$ cat config.mk
export PLATFORM = asap7
export DESIGN_NAME = fetch_queue
export DESIGN_NICKNAME = d
export VERILOG_FILES = /design/src/rtl/cpu_types_pkg.sv /design/src/rtl/fetch_queue.sv
export SDC_FILE = /design/constraint.sdc
export NUM_CORES = 1
export LEC_CHECK = 0
export ABC_AREA = 1
export BUFFER_PORTS_ARGS = -buffer_cell BUFx4_ASAP7_75t_R
export CORE_MARGIN = 1
export CORE_UTILIZATION = 25
export CORNER = BC
export CTS_BUF_LIST = BUFx16f_ASAP7_75t_R
export CTS_CLUSTER_DIAMETER = 8
export DETAILED_ROUTE_END_ITERATION = 8
export PLACE_DENSITY = 0.43
export SLEW_MARGIN = 20
export SYNTH_ARGS = -nofsm -noshare
export SYNTH_HDL_FRONTEND = slang
export SYNTH_SLANG_ARGS = --single-unit
$ cat constraint.sdc
# times in ps, capacitances in fF
create_clock -name CLK -period 220 [get_ports CLK]
set_input_delay 11 -clock CLK [delete_from_list [all_inputs] [get_ports CLK]]
set_output_delay 11 -clock CLK [all_outputs]
set_load 5 [all_outputs]
$ cat src/rtl/cpu_types_pkg.sv
// Shared CPU types for the fetch front end: machine word, HALT encoding,
// prefetch queue entry layout and prefetch queue state encoding.
package cpu_types_pkg;

    typedef logic [31:0] word_t;

    // Encoding of the HALT instruction; fetching stops once it is captured.
    localparam word_t HALT_INSTR = 32'hFFFF_FFFF;

    // One prefetch queue slot: the PC a word was fetched from and the word.
    typedef struct packed {
        word_t pc;
        word_t instr;
    } fq_entry_t;

    typedef enum logic {
        FQ_FETCH  = 1'b0,
        FQ_HALTED = 1'b1
    } fq_state_t;

    // Sequential successor of a PC; wraps modulo 2^32.
    function automatic word_t next_pc(input word_t pc);
        return pc + 32'd4;
    endfunction

endpackage

$ cat src/rtl/fetch_queue.sv
// Instruction prefetch queue between the fetch unit and decode. Owns the
// imem read request, captures {pc, instr} pairs into a circular buffer and
// presents the oldest one to decode over a valid/ready handshake. Stops
// requesting after a HALT word is captured; flush drops everything queued.
module fetch_queue
    import cpu_types_pkg::*;
#(
    parameter int DEPTH = 4
) (
    input  logic                    CLK,
    input  logic                    RST,
    input  logic [31:0]             imemaddr,
    input  logic                    ihit,
    input  logic [31:0]             imemload,
    output logic                    iREN,
    output logic                    fetch_adv,
    input  logic                    flush,
    input  logic                    deq_ready,
    output logic                    out_valid,
    output logic [31:0]             out_instr,
    output logic [31:0]             out_pc,
    output logic [31:0]             out_npc,
    output logic [$clog2(DEPTH):0]  count,
    output logic                    halted
);

    localparam int PTR_W = $clog2(DEPTH);
    localparam int CNT_W = PTR_W + 1;
    localparam logic [CNT_W-1:0] FULL_COUNT = CNT_W'(DEPTH);
    localparam logic [PTR_W-1:0] PTR_ONE    = PTR_W'(1);
    localparam logic [CNT_W-1:0] CNT_ONE    = CNT_W'(1);

    fq_state_t         state;
    fq_state_t         state_next;
    logic [PTR_W-1:0]  head;
    logic [PTR_W-1:0]  tail;
    fq_entry_t         mem [DEPTH];
    fq_entry_t         head_entry;

    logic              is_full;
    logic              is_empty;
    logic              enq;
    logic              deq;

    assign is_full  = (count == FULL_COUNT);
    assign is_empty = (count == '0);

    // Request decode and next-state logic for the FETCH/HALTED machine.
    // NOTE: every output of this block gets a default first so no path leaves
    // it unassigned; that is what keeps combinational blocks latch-free.
    always_comb begin
        state_next = state;
        iREN       = 1'b0;
        fetch_adv  = 1'b0;

        if (state == FQ_FETCH) begin
            iREN = !is_full;
        end

        // Reset forces the request off combinationally, ahead of the edge.
        if (RST) begin
            iREN = 1'b0;
        end

        // A word is captured only when requested, returned and not squashed.
        fetch_adv = iREN & ihit & ~flush;

        if (fetch_adv && (imemload == HALT_INSTR)) begin
            state_next = FQ_HALTED;
        end

        // Redirect beats the halt transition and reopens fetching.
        if (flush) begin
            state_next = FQ_FETCH;
        end
    end

    assign enq = fetch_adv;
    assign deq = out_valid & deq_ready & ~flush;

    // State register for the fetch/halt machine.
    // NOTE: sequential state is written with non-blocking assignments so all
    // registers sample their inputs from the same pre-edge values.
    always_ff @(posedge CLK) begin
        if (RST) begin
            state <= FQ_FETCH;
        end else begin
            state <= state_next;
        end
    end

    // Head/tail pointers and occupancy; flush empties the queue in one cycle.
    always_ff @(posedge CLK) begin
        if (RST || flush) begin
            head  <= '0;
            tail  <= '0;
            count <= '0;
        end else begin
            if (enq) begin
                tail <= tail + PTR_ONE;
            end
            if (deq) begin
                head <= head + PTR_ONE;
            end
            case ({enq, deq})
                2'b10:   count <= count + CNT_ONE;
                2'b01:   count <= count - CNT_ONE;
                default: count <= count;
            endcase
        end
    end

    // Entry storage; written at the tail on every capture.
    // NOTE: this array is deliberately reset so the head outputs read zero
    // during and straight after reset; flush leaves it alone because
    // out_valid already masks stale slots.
    always_ff @(posedge CLK) begin
        if (RST) begin
            for (int i = 0; i < DEPTH; i++) begin
                mem[i] <= '0;
            end
        end else if (enq) begin
            mem[tail] <= '{pc: imemaddr, instr: imemload};
        end
    end

    // Head outputs come straight from storage, so nothing from ihit or
    // imemload reaches them within the same cycle.
    assign head_entry = mem[head];
    assign out_valid  = !is_empty;
    assign out_instr  = head_entry.instr;
    assign out_pc     = head_entry.pc;
    assign out_npc    = next_pc(head_entry.pc);
    assign halted     = (state == FQ_HALTED);

endmodule

After elaboration in Yosys (flattened, before gate mapping)
Memories as Yosys holds them, arrays and structs flattened. A register that Yosys moved wholly into a read port is not among the register bits. Cells that the tools add are included. W data, S select, Z words.

Bits in registers: 8. Memory bits (writable): 256. Input port bits: 69. Output and inout port bits: 103. Logic and storage cells: 40. Memories kept: 1.

Add/sub/neg operators: 5. Eq/ne operators: 4. Muxes and demuxes: 13. Bitwise gates (word level): 5. Reductions and logical operators: 8.

Memory list: mem (depth 4, bits a word 64, rd ports 1, clocked after Yosys merged registers in 1, write ports 4, RTL line fetch_queue.sv:37) `fq_entry_t mem [DEPTH];`.

Operator list (count): $mux W64 (1); $reduce_or A64 Y1 (1); $add A32 B3 Y32 const B (1); $eq A32 B32 Y1 const B (1); $mux W1 (8); $mux W2 (3); $pmux W3 S2 (1); $add A2 B1 Y2 const B (2); $and A1 B1 Y1 (4); $add A3 B1 Y3 const B (1); $eq A3 B3 Y1 const B (1); $logic_not A3 Y1 (1); $sub A3 B1 Y3 const B (1); $eq A2 B1 Y1 const B (1); $eq A2 B2 Y1 const B (1); $logic_not A1 Y1 (2); $reduce_bool A2 Y1 (1); $reduce_or A2 Y1 (1); $logic_and A1 B1 Y1 (1); $logic_or A1 B1 Y1 (1); $not A1 Y1 (1).

Logic depth before layout (Yosys ltp)
Gate-level depths: netlist of run 1.

Depth after elaboration: 11. Depth in mapped cells: 14. Mapped depth without buffers: 11.

Worst setup path after synthesis of run 1
OpenSTA, ideal clock, no wires.

Path type: flip-flop to output port. Start: register with a tool-made name. End: output port out_npc[21]. Data arrival time: 230.5 ps. Data required time: 209.0 ps. Slack: -21.5 ps. Stages on the path, launching flop included: 11. Path buffers: 1. Cell sequence: DFFHQNx1 INVx3 BUFx6f OA21x2 AOI21x1 NAND2x2 NOR2x2 NAND2x2 NOR2x2 AND2x2 NOR2x2.

RTL lines: end: declaration (RTL line fetch_queue.sv:22) `output logic [31:0] out_npc,`.

==> results of run 1 <==
==> cell usage in the layout, fill, tap and decap left out, types with 29 or more instances in the layout <==
cell / n
BUFx4: 127
OA211x2: 39
BUFx3: 147
BUFx2: 201
BUFx6f: 86
OAI21x1: 253
INVx1: 62
NOR2x1: 144
NOR2x2: 67
BUFx16f: 29
DFFHQNx1: 264
OA21x2: 30
NAND2x1: 287
AO21x1: 178
AND2x2: 38
==> power by group through the flow <==
stage / clock network [µW] / logic (µW) / registers (µW)
final: 2270 / 710 / 1940
after detailed placement: 0 / 602 / 2000
after global placement: 0 / 601 / 2000
after global routing: 2360 / 742 / 1940
after floorplan: 0 / 390 / 1990
after CTS: 2300 / 698 / 1940
==> cell families (layout without fill, tap and decap cells) <==
logic type | after synthesis | in the layout
XOR/XNOR | 15 | 15
flip-flops | 266 | 266
buffers and inverters | 181 | 700
AO/OA/AOI/OAI | 535 | 535
AND/OR/NAND/NOR | 591 | 591
==> through the flow <==
step                      total power, µW  area (µm²)  hold WS (ps)
after detailed placement             2600         240          34.9
final                                4920         277          4.36
after global routing                 5050         277          3.65
after CTS                            4940         272         0.543
after global placement               2600         240          34.6
after floorplan                      2380         210          14.1
==> worst reg2reg max path, stage by stage (launching register included) <==
cell and delay (ps):
DFFHQNx1 40, INVx2 11, NOR2x1 11, OAI21x1 8, INVx2 9, NAND2x2 12, NOR2x2 18, AND2x2 24
AO21x2 28, BUFx6f 24, OAI21x1 25
==> state kept, by name (all words and copies together), names as in the netlist, named ones only <==
name / count
halted: 1
mem: 256
count: 3
head: 2
tail: 2
==> layer usage <==
metal / vias up / track usage (%) / routed length, µm
M7: - / 0 / 0
M6: 0 / 0 / 0
M5: 0 / 1.14 / 116
M4: 125 / 1.27 / 317
M3: 563 / 15.1 / 2810
M2: 8671 / 18.2 / 2580
M1: 6211 / - / -
==> path summary, 6_finish.rpt <==
kind	start	to	slack, ps	cells after the start
worst min-delay path	ihit	tail[0]$_SDFFE_PP0P_	4	5
worst max register to register	halted$_SDFFE_PP0P_	mem[2][55]$_SDFFCE_PN0P_	-4	10
worst min register to register	mem[2][17]$_SDFFCE_PN0P_	mem[2][17]$_SDFFCE_PN0P_	35	1
worst max-delay path	flip-flop	out_npc[20]	-107	11
==> timing repair <==
item                                    CTS  global route
setup buffers                             6            13
hold buffers                            201             0
endpoints found under the setup margin  133           299
endpoints found under the hold margin   262             0
gates resized for setup                  81            94
gates cloned                              0             4
pin swaps                                17            44
==> final cells by class <==
class                   count  share of cell area, %
multi-input cells        1141                   42.4
flip-flops and latches    266                   28.0
repair buffers            580                   20.5
clock buffers              29                   3.36
well taps                 266                   2.80
clock inverters            20                   1.77
inverters                  70                   1.18
repair inverters            1                 0.0316
==> key figures, run 1 <==
Place
  • Post-DP HPWL: 3980 µm
  • GP Congestion: 0.540
  • Worst slack, placed: -49.0 ps
  • Port Buffers: 171
  • Placed Cells incl. Taps: 2100

STA
  • Final Hold Viols: 0
  • Max-slew headroom: 66.8%
  • Post-route clock skew: 5.59 ps
  • Total negative slack: -6170 ps
  • Worst-margin pin slew: 106 ps
  • Final Slew Violations: 0
  • RSZ-0062 raised after global routing: yes
  • Final setup fails: 122
  • Tcrit/Tclk final: 149%
  • Worst setup margin: -107 ps
  • FMAX: 3060 MHz
  • Min Tclk post-route: 327 ps

Final layout
  • Area of the multi-input gates: 117 µm²
  • Share of cells above drive strength 1: 41.3%
  • Final std cells w/o fill: 2373
  • Nets: 2156
  • Antenna cells: 0
  • Layout Utilization: 33.8%
  • Register area: 77.6 µm²
  • Number of fill cells: 3886
  • Synthesis-to-finish area growth: 34.5%

Global route
  • Number of global-route vias before repair: 15000
  • Global-route wire length before repair: 8700 µm
  • GRT Total Usage: 7.39%
  • Largest net degree at the start of global routing: 53
  • Grt total ovfl: 0

CTS
  • Cts bufs inserted: 27
  • CTS tree: built
  • CTS Buffer Depth: 3
  • Clk Latency, worst-skew pair: 60 ps
  • Clk sinks: 266
  • Clock transition at path regs: 12 ps
  • Root Buffer: BUFx16f
  • CTS H-tree lvls: 1

Setup path
  • CP startpoint kind: flip-flop
  • Critical Path AT: 316 ps
  • WP buf/inv: 2
  • Critical Path RT: 209 ps
  • Worst path cell trace: BUFx6f > OAI21x1 > NOR2x1 > AOI21x1 > NAND2x2 > NOR2x1 > NAND2x2 > NOR2x2 > AND2x4 > NOR2x2 > BUFx4
  • CP max FO: 17
  • Slowest-stage cell, CP: DFFHQNx3
  • Slowest cell delay on critical path: 64 ps
  • Crit Path Class: flip-flop to output pin
  • CP top delay family: simple AND/OR/NAND/NOR gates
  • CP Capture Type: output pin

Floorplan
  • Initial Util: 25.1%
  • Die area: 944 µm²
  • IO Pins: 172
  • Cell row count: 106
  • Die H: 30.7 µm
  • Die X-Extent: 30.7 µm
  • Core box area: 821 µm²

Synth
  • Post-synth ARST share: 0%
  • Yosys cell types: 31
  • Synth Warn #: 1
  • Seq/Total Area, Yosys: 37.6%
  • Dominant cells by area after synthesis: DFFHQNx1 38%, OAI21x1 14%, NAND2x1 13%
  • Post-synthesis area per instance: 0.130 µm²
  • Mapped Cells: 1588
  • Most used flip-flop cell after synthesis: DFFHQNx1
  • Adder-cell share of the synthesized area: 0%
  • Synth top cells by count: 301 x NAND2x1, 266 x DFFHQNx1, 253 x OAI21x1
  • Synthesized cell area: 206 µm²
  • Share of the synthesized area in the top cell type: 37.6%
  • Post-synthesis compound-gate area fraction: 27.7%
  • Top-count cell post-synth: NAND2x1
  • Largest family of logic cells by synthesized area: compound AO/OA/AOI/OAI gates
  • Synth area leader: DFFHQNx1
  • Simple-gate portion of the synthesized area: 27.0%
  • Post-Syn Nets: 1657
  • XOR/XNOR share of the synthesized area: 1.17%
  • #FFs+latches synth: 266

Outcome
  • Outcome: complete, but fails checks
  • Failing checks: negative setup slack

Drt
  • Vias: 15600
  • DRT iter0 DRCs: 165
  • Routed vias/inst: 6.56
  • DRT antenna net count: 0
  • DRT Pass-1 Iters: 3
  • DRC: 0
  • Drt wl/cell: 2.46 µm
  • Routed WL: 5830 µm

Pwr
  • Int Power: 3530 µW
  • Lkg Pwr: 0.199 µW
  • Comb power frac: 14.4%
  • Pwr per Cell Area: 17800 nW/µm²
  • Worst vdd ir: 9.02 mV
  • Switching share of power: 28.2%
  • Seq pwr share: 39.5%
  • Clock power share: 46.1%
  • Psw: 1390 µW

Job
  • # Max-Cap Violations: 0

Min path
  • Hold WC Path Type: input port to flip-flop
(Power assumes the default switching activity.)
==> run 2, diff against run 1 <==
--- a/config.mk
+++ b/config.mk
@@ -14,6 +14,7 @@
 export CTS_CLUSTER_DIAMETER = 8
 export DETAILED_ROUTE_END_ITERATION = 8
 export PLACE_DENSITY = 0.43
+export SETUP_SLACK_MARGIN = 50.0
 export SLEW_MARGIN = 20
 export SYNTH_ARGS = -nofsm -noshare
 export SYNTH_HDL_FRONTEND = slang
==> run 2 against run 1 <==
  * Register-to-register slack lost 9.9 ps
  * Sequential share of layout area is 2.4 points lower
  * Via count up 6.6%
  * Non-clock buffer count grew 112
  * Power up 3.5%
  * Clock skew is 1.7 ps higher
  * Largest power group unchanged
  * First-iteration DRC count is 28% lower
  * Fmax down 0.80%
  * The flow still finishes with violations (negative setup slack)
  * Combinational power rose by 24%
==> key figures, run 2 (synthesis gave the netlist of run 1 again) <==
STA
  • Worst setup margin: -110 ps (-2.62 ps)
  • Final Hold Viols: 0 (unchanged)
  • Final Slew Violations: 0 (unchanged)
  • Tcrit/Tclk final: 150% (+1.2 points)
  • Min Tclk post-route: 330 ps (+2.62 ps)
  • Fin Hold WS: 5.68 ps (+1.32 ps)
  • Total negative slack: -7978 ps (-1808 ps)
  • Worst-margin pin slew: 117 ps (+10.4 ps)
  • FMAX: 3030 MHz (-0.80%)
  • Post-route clock skew: 7.32 ps (+1.74 ps)
  • Max-slew headroom: 63.6% (-3.2 points)
  • Final setup fails: 317 (+160%)
  • RSZ-0062 raised after global routing: yes

Global route
  • Number of global-route vias before repair: 15400 (+2.7%)
  • GRT Total Usage: 8.04% (+0.65 points)
  • Grt total ovfl: 0 (unchanged)
  • Global-route wire length before repair: 9270 µm (+6.6%)
  • Largest net degree at the start of global routing: 47 (-11%)

Drt
  • DRC: 0 (unchanged)
  • DRT M2 WL: 2830 µm (+9.4%)
  • DRT iter0 DRCs: 118 (-28%)
  • Routed vias/inst: 6.66 (+1.5%)
  • DRT antenna net count: 0 (unchanged)
  • Drt wl/cell: 2.64 µm (+7.4%)
  • Routed wl M4: 403 µm (+27%)
  • DRT Pass-1 Iters: 4 (+1)
  • WL M3: 3220 µm (+14%)
  • Vias: 16600 (+6.6%)
  • Highest routed layer: M5
  • Routed WL: 6580 µm (+13%)

CTS
  • CTS H-tree lvls: 1 (unchanged)
  • Clk Latency, worst-skew pair: 62 ps (+2 ps)
  • Clock transition at path regs: 11 ps (about the same)
  • Clk sinks: 266 (unchanged)
  • CTS tree: built
  • CTS Buffer Depth: 3 (unchanged)
  • Cts bufs inserted: 27 (unchanged)
  • Root Buffer: BUFx16f

Floorplan
  • Core box area: 821 µm² (unchanged)
  • Die area: 944 µm² (unchanged)
  • IO Pins: 172 (unchanged)
  • Cell row count: 106 (unchanged)
  • Die H: 30.7 µm (unchanged)
  • Die X-Extent: 30.7 µm (unchanged)
  • Initial Util: 25.1% (unchanged)

Setup path
  • Crit Path Class: flip-flop to output pin
  • Slowest-stage cell, CP: DFFHQNx3
  • Slowest cell delay on critical path: 51 ps (-13 ps)
  • CP max FO: 7 (-10)
  • Worst path cell trace: BUFx12f > BUFx6f > BUFx12f > OAI21x1 > NOR2x1 > AOI21x1 > NAND2x2 > NOR2x2 > NAND2x2 > NOR2x1 > XOR2x2 > BUFx4
  • CP top delay family: buffers and inverters
  • R2r endpoint: mem[1][30]$_SDFFCE_PN0P_
  • FF-to-FF path depth: 13 (+3)
  • CP startpoint kind: flip-flop
  • CP Capture Type: output pin
  • Critical Path AT: 319 ps (+3 ps)
  • Worst r2r src: halted$_SDFFE_PP0P_
  • WP buf/inv: 4 (+2)
  • Critical Path RT: 209 ps (about the same)
  • Flop2flop setup slack: -14 ps (-10 ps)

Outcome
  • Outcome: complete, but fails checks
  • Failing checks: negative setup slack

Final layout
  • Commonest non-fill, non-tap cell in the layout: DFFHQNx1
  • Layout Utilization: 37.0% (+3.2 points)
  • Antenna cells: 0 (unchanged)
  • Nets: 2274 (+5.5%)
  • Max FFs per register: 256 (unchanged)
  • Share of cells above drive strength 1: 46.8% (+5.5 points)
  • Area of the multi-input gates: 122 µm² (+3.6%)
  • Largest registers: mem: 256 flops, count: 3 flops
  • Synthesis-to-finish area growth: 47.1%
  • Register area: 77.6 µm² (unchanged)
  • Largest Register: mem
  • Commonest cells after routing, fill and taps aside: 264 x DFFHQNx1, 253 x OAI21x1, 230 x NAND2x1, 197 x BUFx2, 178 x AO21x1
  • Number of fill cells: 3970 (+2.2%)

Min path
  • Hold WC Path Type: input port to flip-flop
  • Min-delay src: ihit
  • Hold worst-path end: tail[0]$_SDFFE_PP0P_
  • Worst Hold Depth: 5 (unchanged)

Pwr
  • Pwr per Cell Area: 16800 nW/µm² (-5.3%)
  • Total Power: 5100 µW (+3.5%)
  • Lkg Pwr: 0.231 µW (+16%)
  • Worst vdd ir: 10.1 mV (+12%)

Place
  • Post-DP HPWL: 3990 µm (+0.17%)
  • GP Congestion: 0.541 (+0.22%)
  • Port Buffers: 171 (unchanged)

Job
  • # Max-Cap Violations: 0 (unchanged)
run 2: changes by cell type in the layout (fill, tap and decap cells not counted), moves of 8 or more:
| cell | previous run | this run |
|---|---|---|
| BUFx12f | 10 | 56 |
| BUFx3 | 147 | 163 |
| BUFx4 | 127 | 112 |
| BUFx6f | 86 | 148 |
| NAND2x1 | 287 | 230 |
| NAND2x2 | 26 | 83 |
| NOR2x1 | 144 | 153 |
| NOR2x2 | 67 | 59 |
run 2: stage by stage:
| step | instance area (µm²) | setup WS [ps] | std cells |
|---|---|---|---|
| 2_1_floorplan | 213 | -21.0 | 1588 |
| 3_3_place_gp | 241 | -51.8 | 2104 |
| 3_5_place_dp | 241 | -52.5 | 2104 |
| 4_1_cts | 289 | -110 | 2433 |
| 5_1_grt | 303 | -120 | 2492 |
| 6_report | 303 | -110 | 2492 |
run 2: worst register-to-register path, stage delays in order, from the launching register on:
cell      delay, ps
DFFHQNx1         40
INVx2             9
NOR2x1           10
OAI21x1           8
INVx2            10
NAND2x2          12
NOR2x2           12
BUFx6f           17
BUFx6f           16
AND2x4           14
AO21x2           25
BUFx3            19
BUFx6f           15
OAI21x1          11
run 2: area by class of cell:
type	instances	area share, %
Multi-Input combinational cell	1146	40.1
Timing Repair Buffer	692	26.0
Sequential cell	266	25.6
Clock buffer	29	3.07
Tap cell	266	2.56
Clock inverter	21	1.46
Inverter	70	1.12
Timing Repair inverter	2	0.0673
run 2: power by group:
part	switching, µW	internal, µW	total (µW)	leakage (µW)
Combinational	418	460	878	0.176
Clock	983	1290	2270	0.0116
Sequential	45.8	1900	1940	0.0436
Total	1450	3650	5100	0.231
run 2: per-layer routing:
| metal | up-vias | track usage [%] |
|---|---|---|
| M1 | 6458 | - |
| M2 | 9330 | 19.4 |
| M3 | 688 | 16.8 |
| M4 | 118 | 1.38 |
| M5 | 0 | 1.20 |
| M6 | 0 | 0 |
| M7 | - | 0 |
run 2: how the worst max path moves through the flow:
stage,startpoint,endpoint,slack (ps),depth (start not counted)
final,flip-flop,out_npc[11],-110,12
after global routing,flip-flop,out_npc[30],-120,13
after CTS,flip-flop,out_npc[18],-110,12
after detailed placement,flip-flop,out_npc[20],-52,12
after global placement,flip-flop,out_npc[30],-52,13
after floorplan,flip-flop,out_npc[21],-21,10
run 2: timing repair:
item,CTS,global route
hold buffers,196,0
setup endpoints to repair,363,363
pin swaps,95,138
endpoints found under the hold margin,264,0
resized for setup,292,167
setup buffers,49,37
cloned,34,22
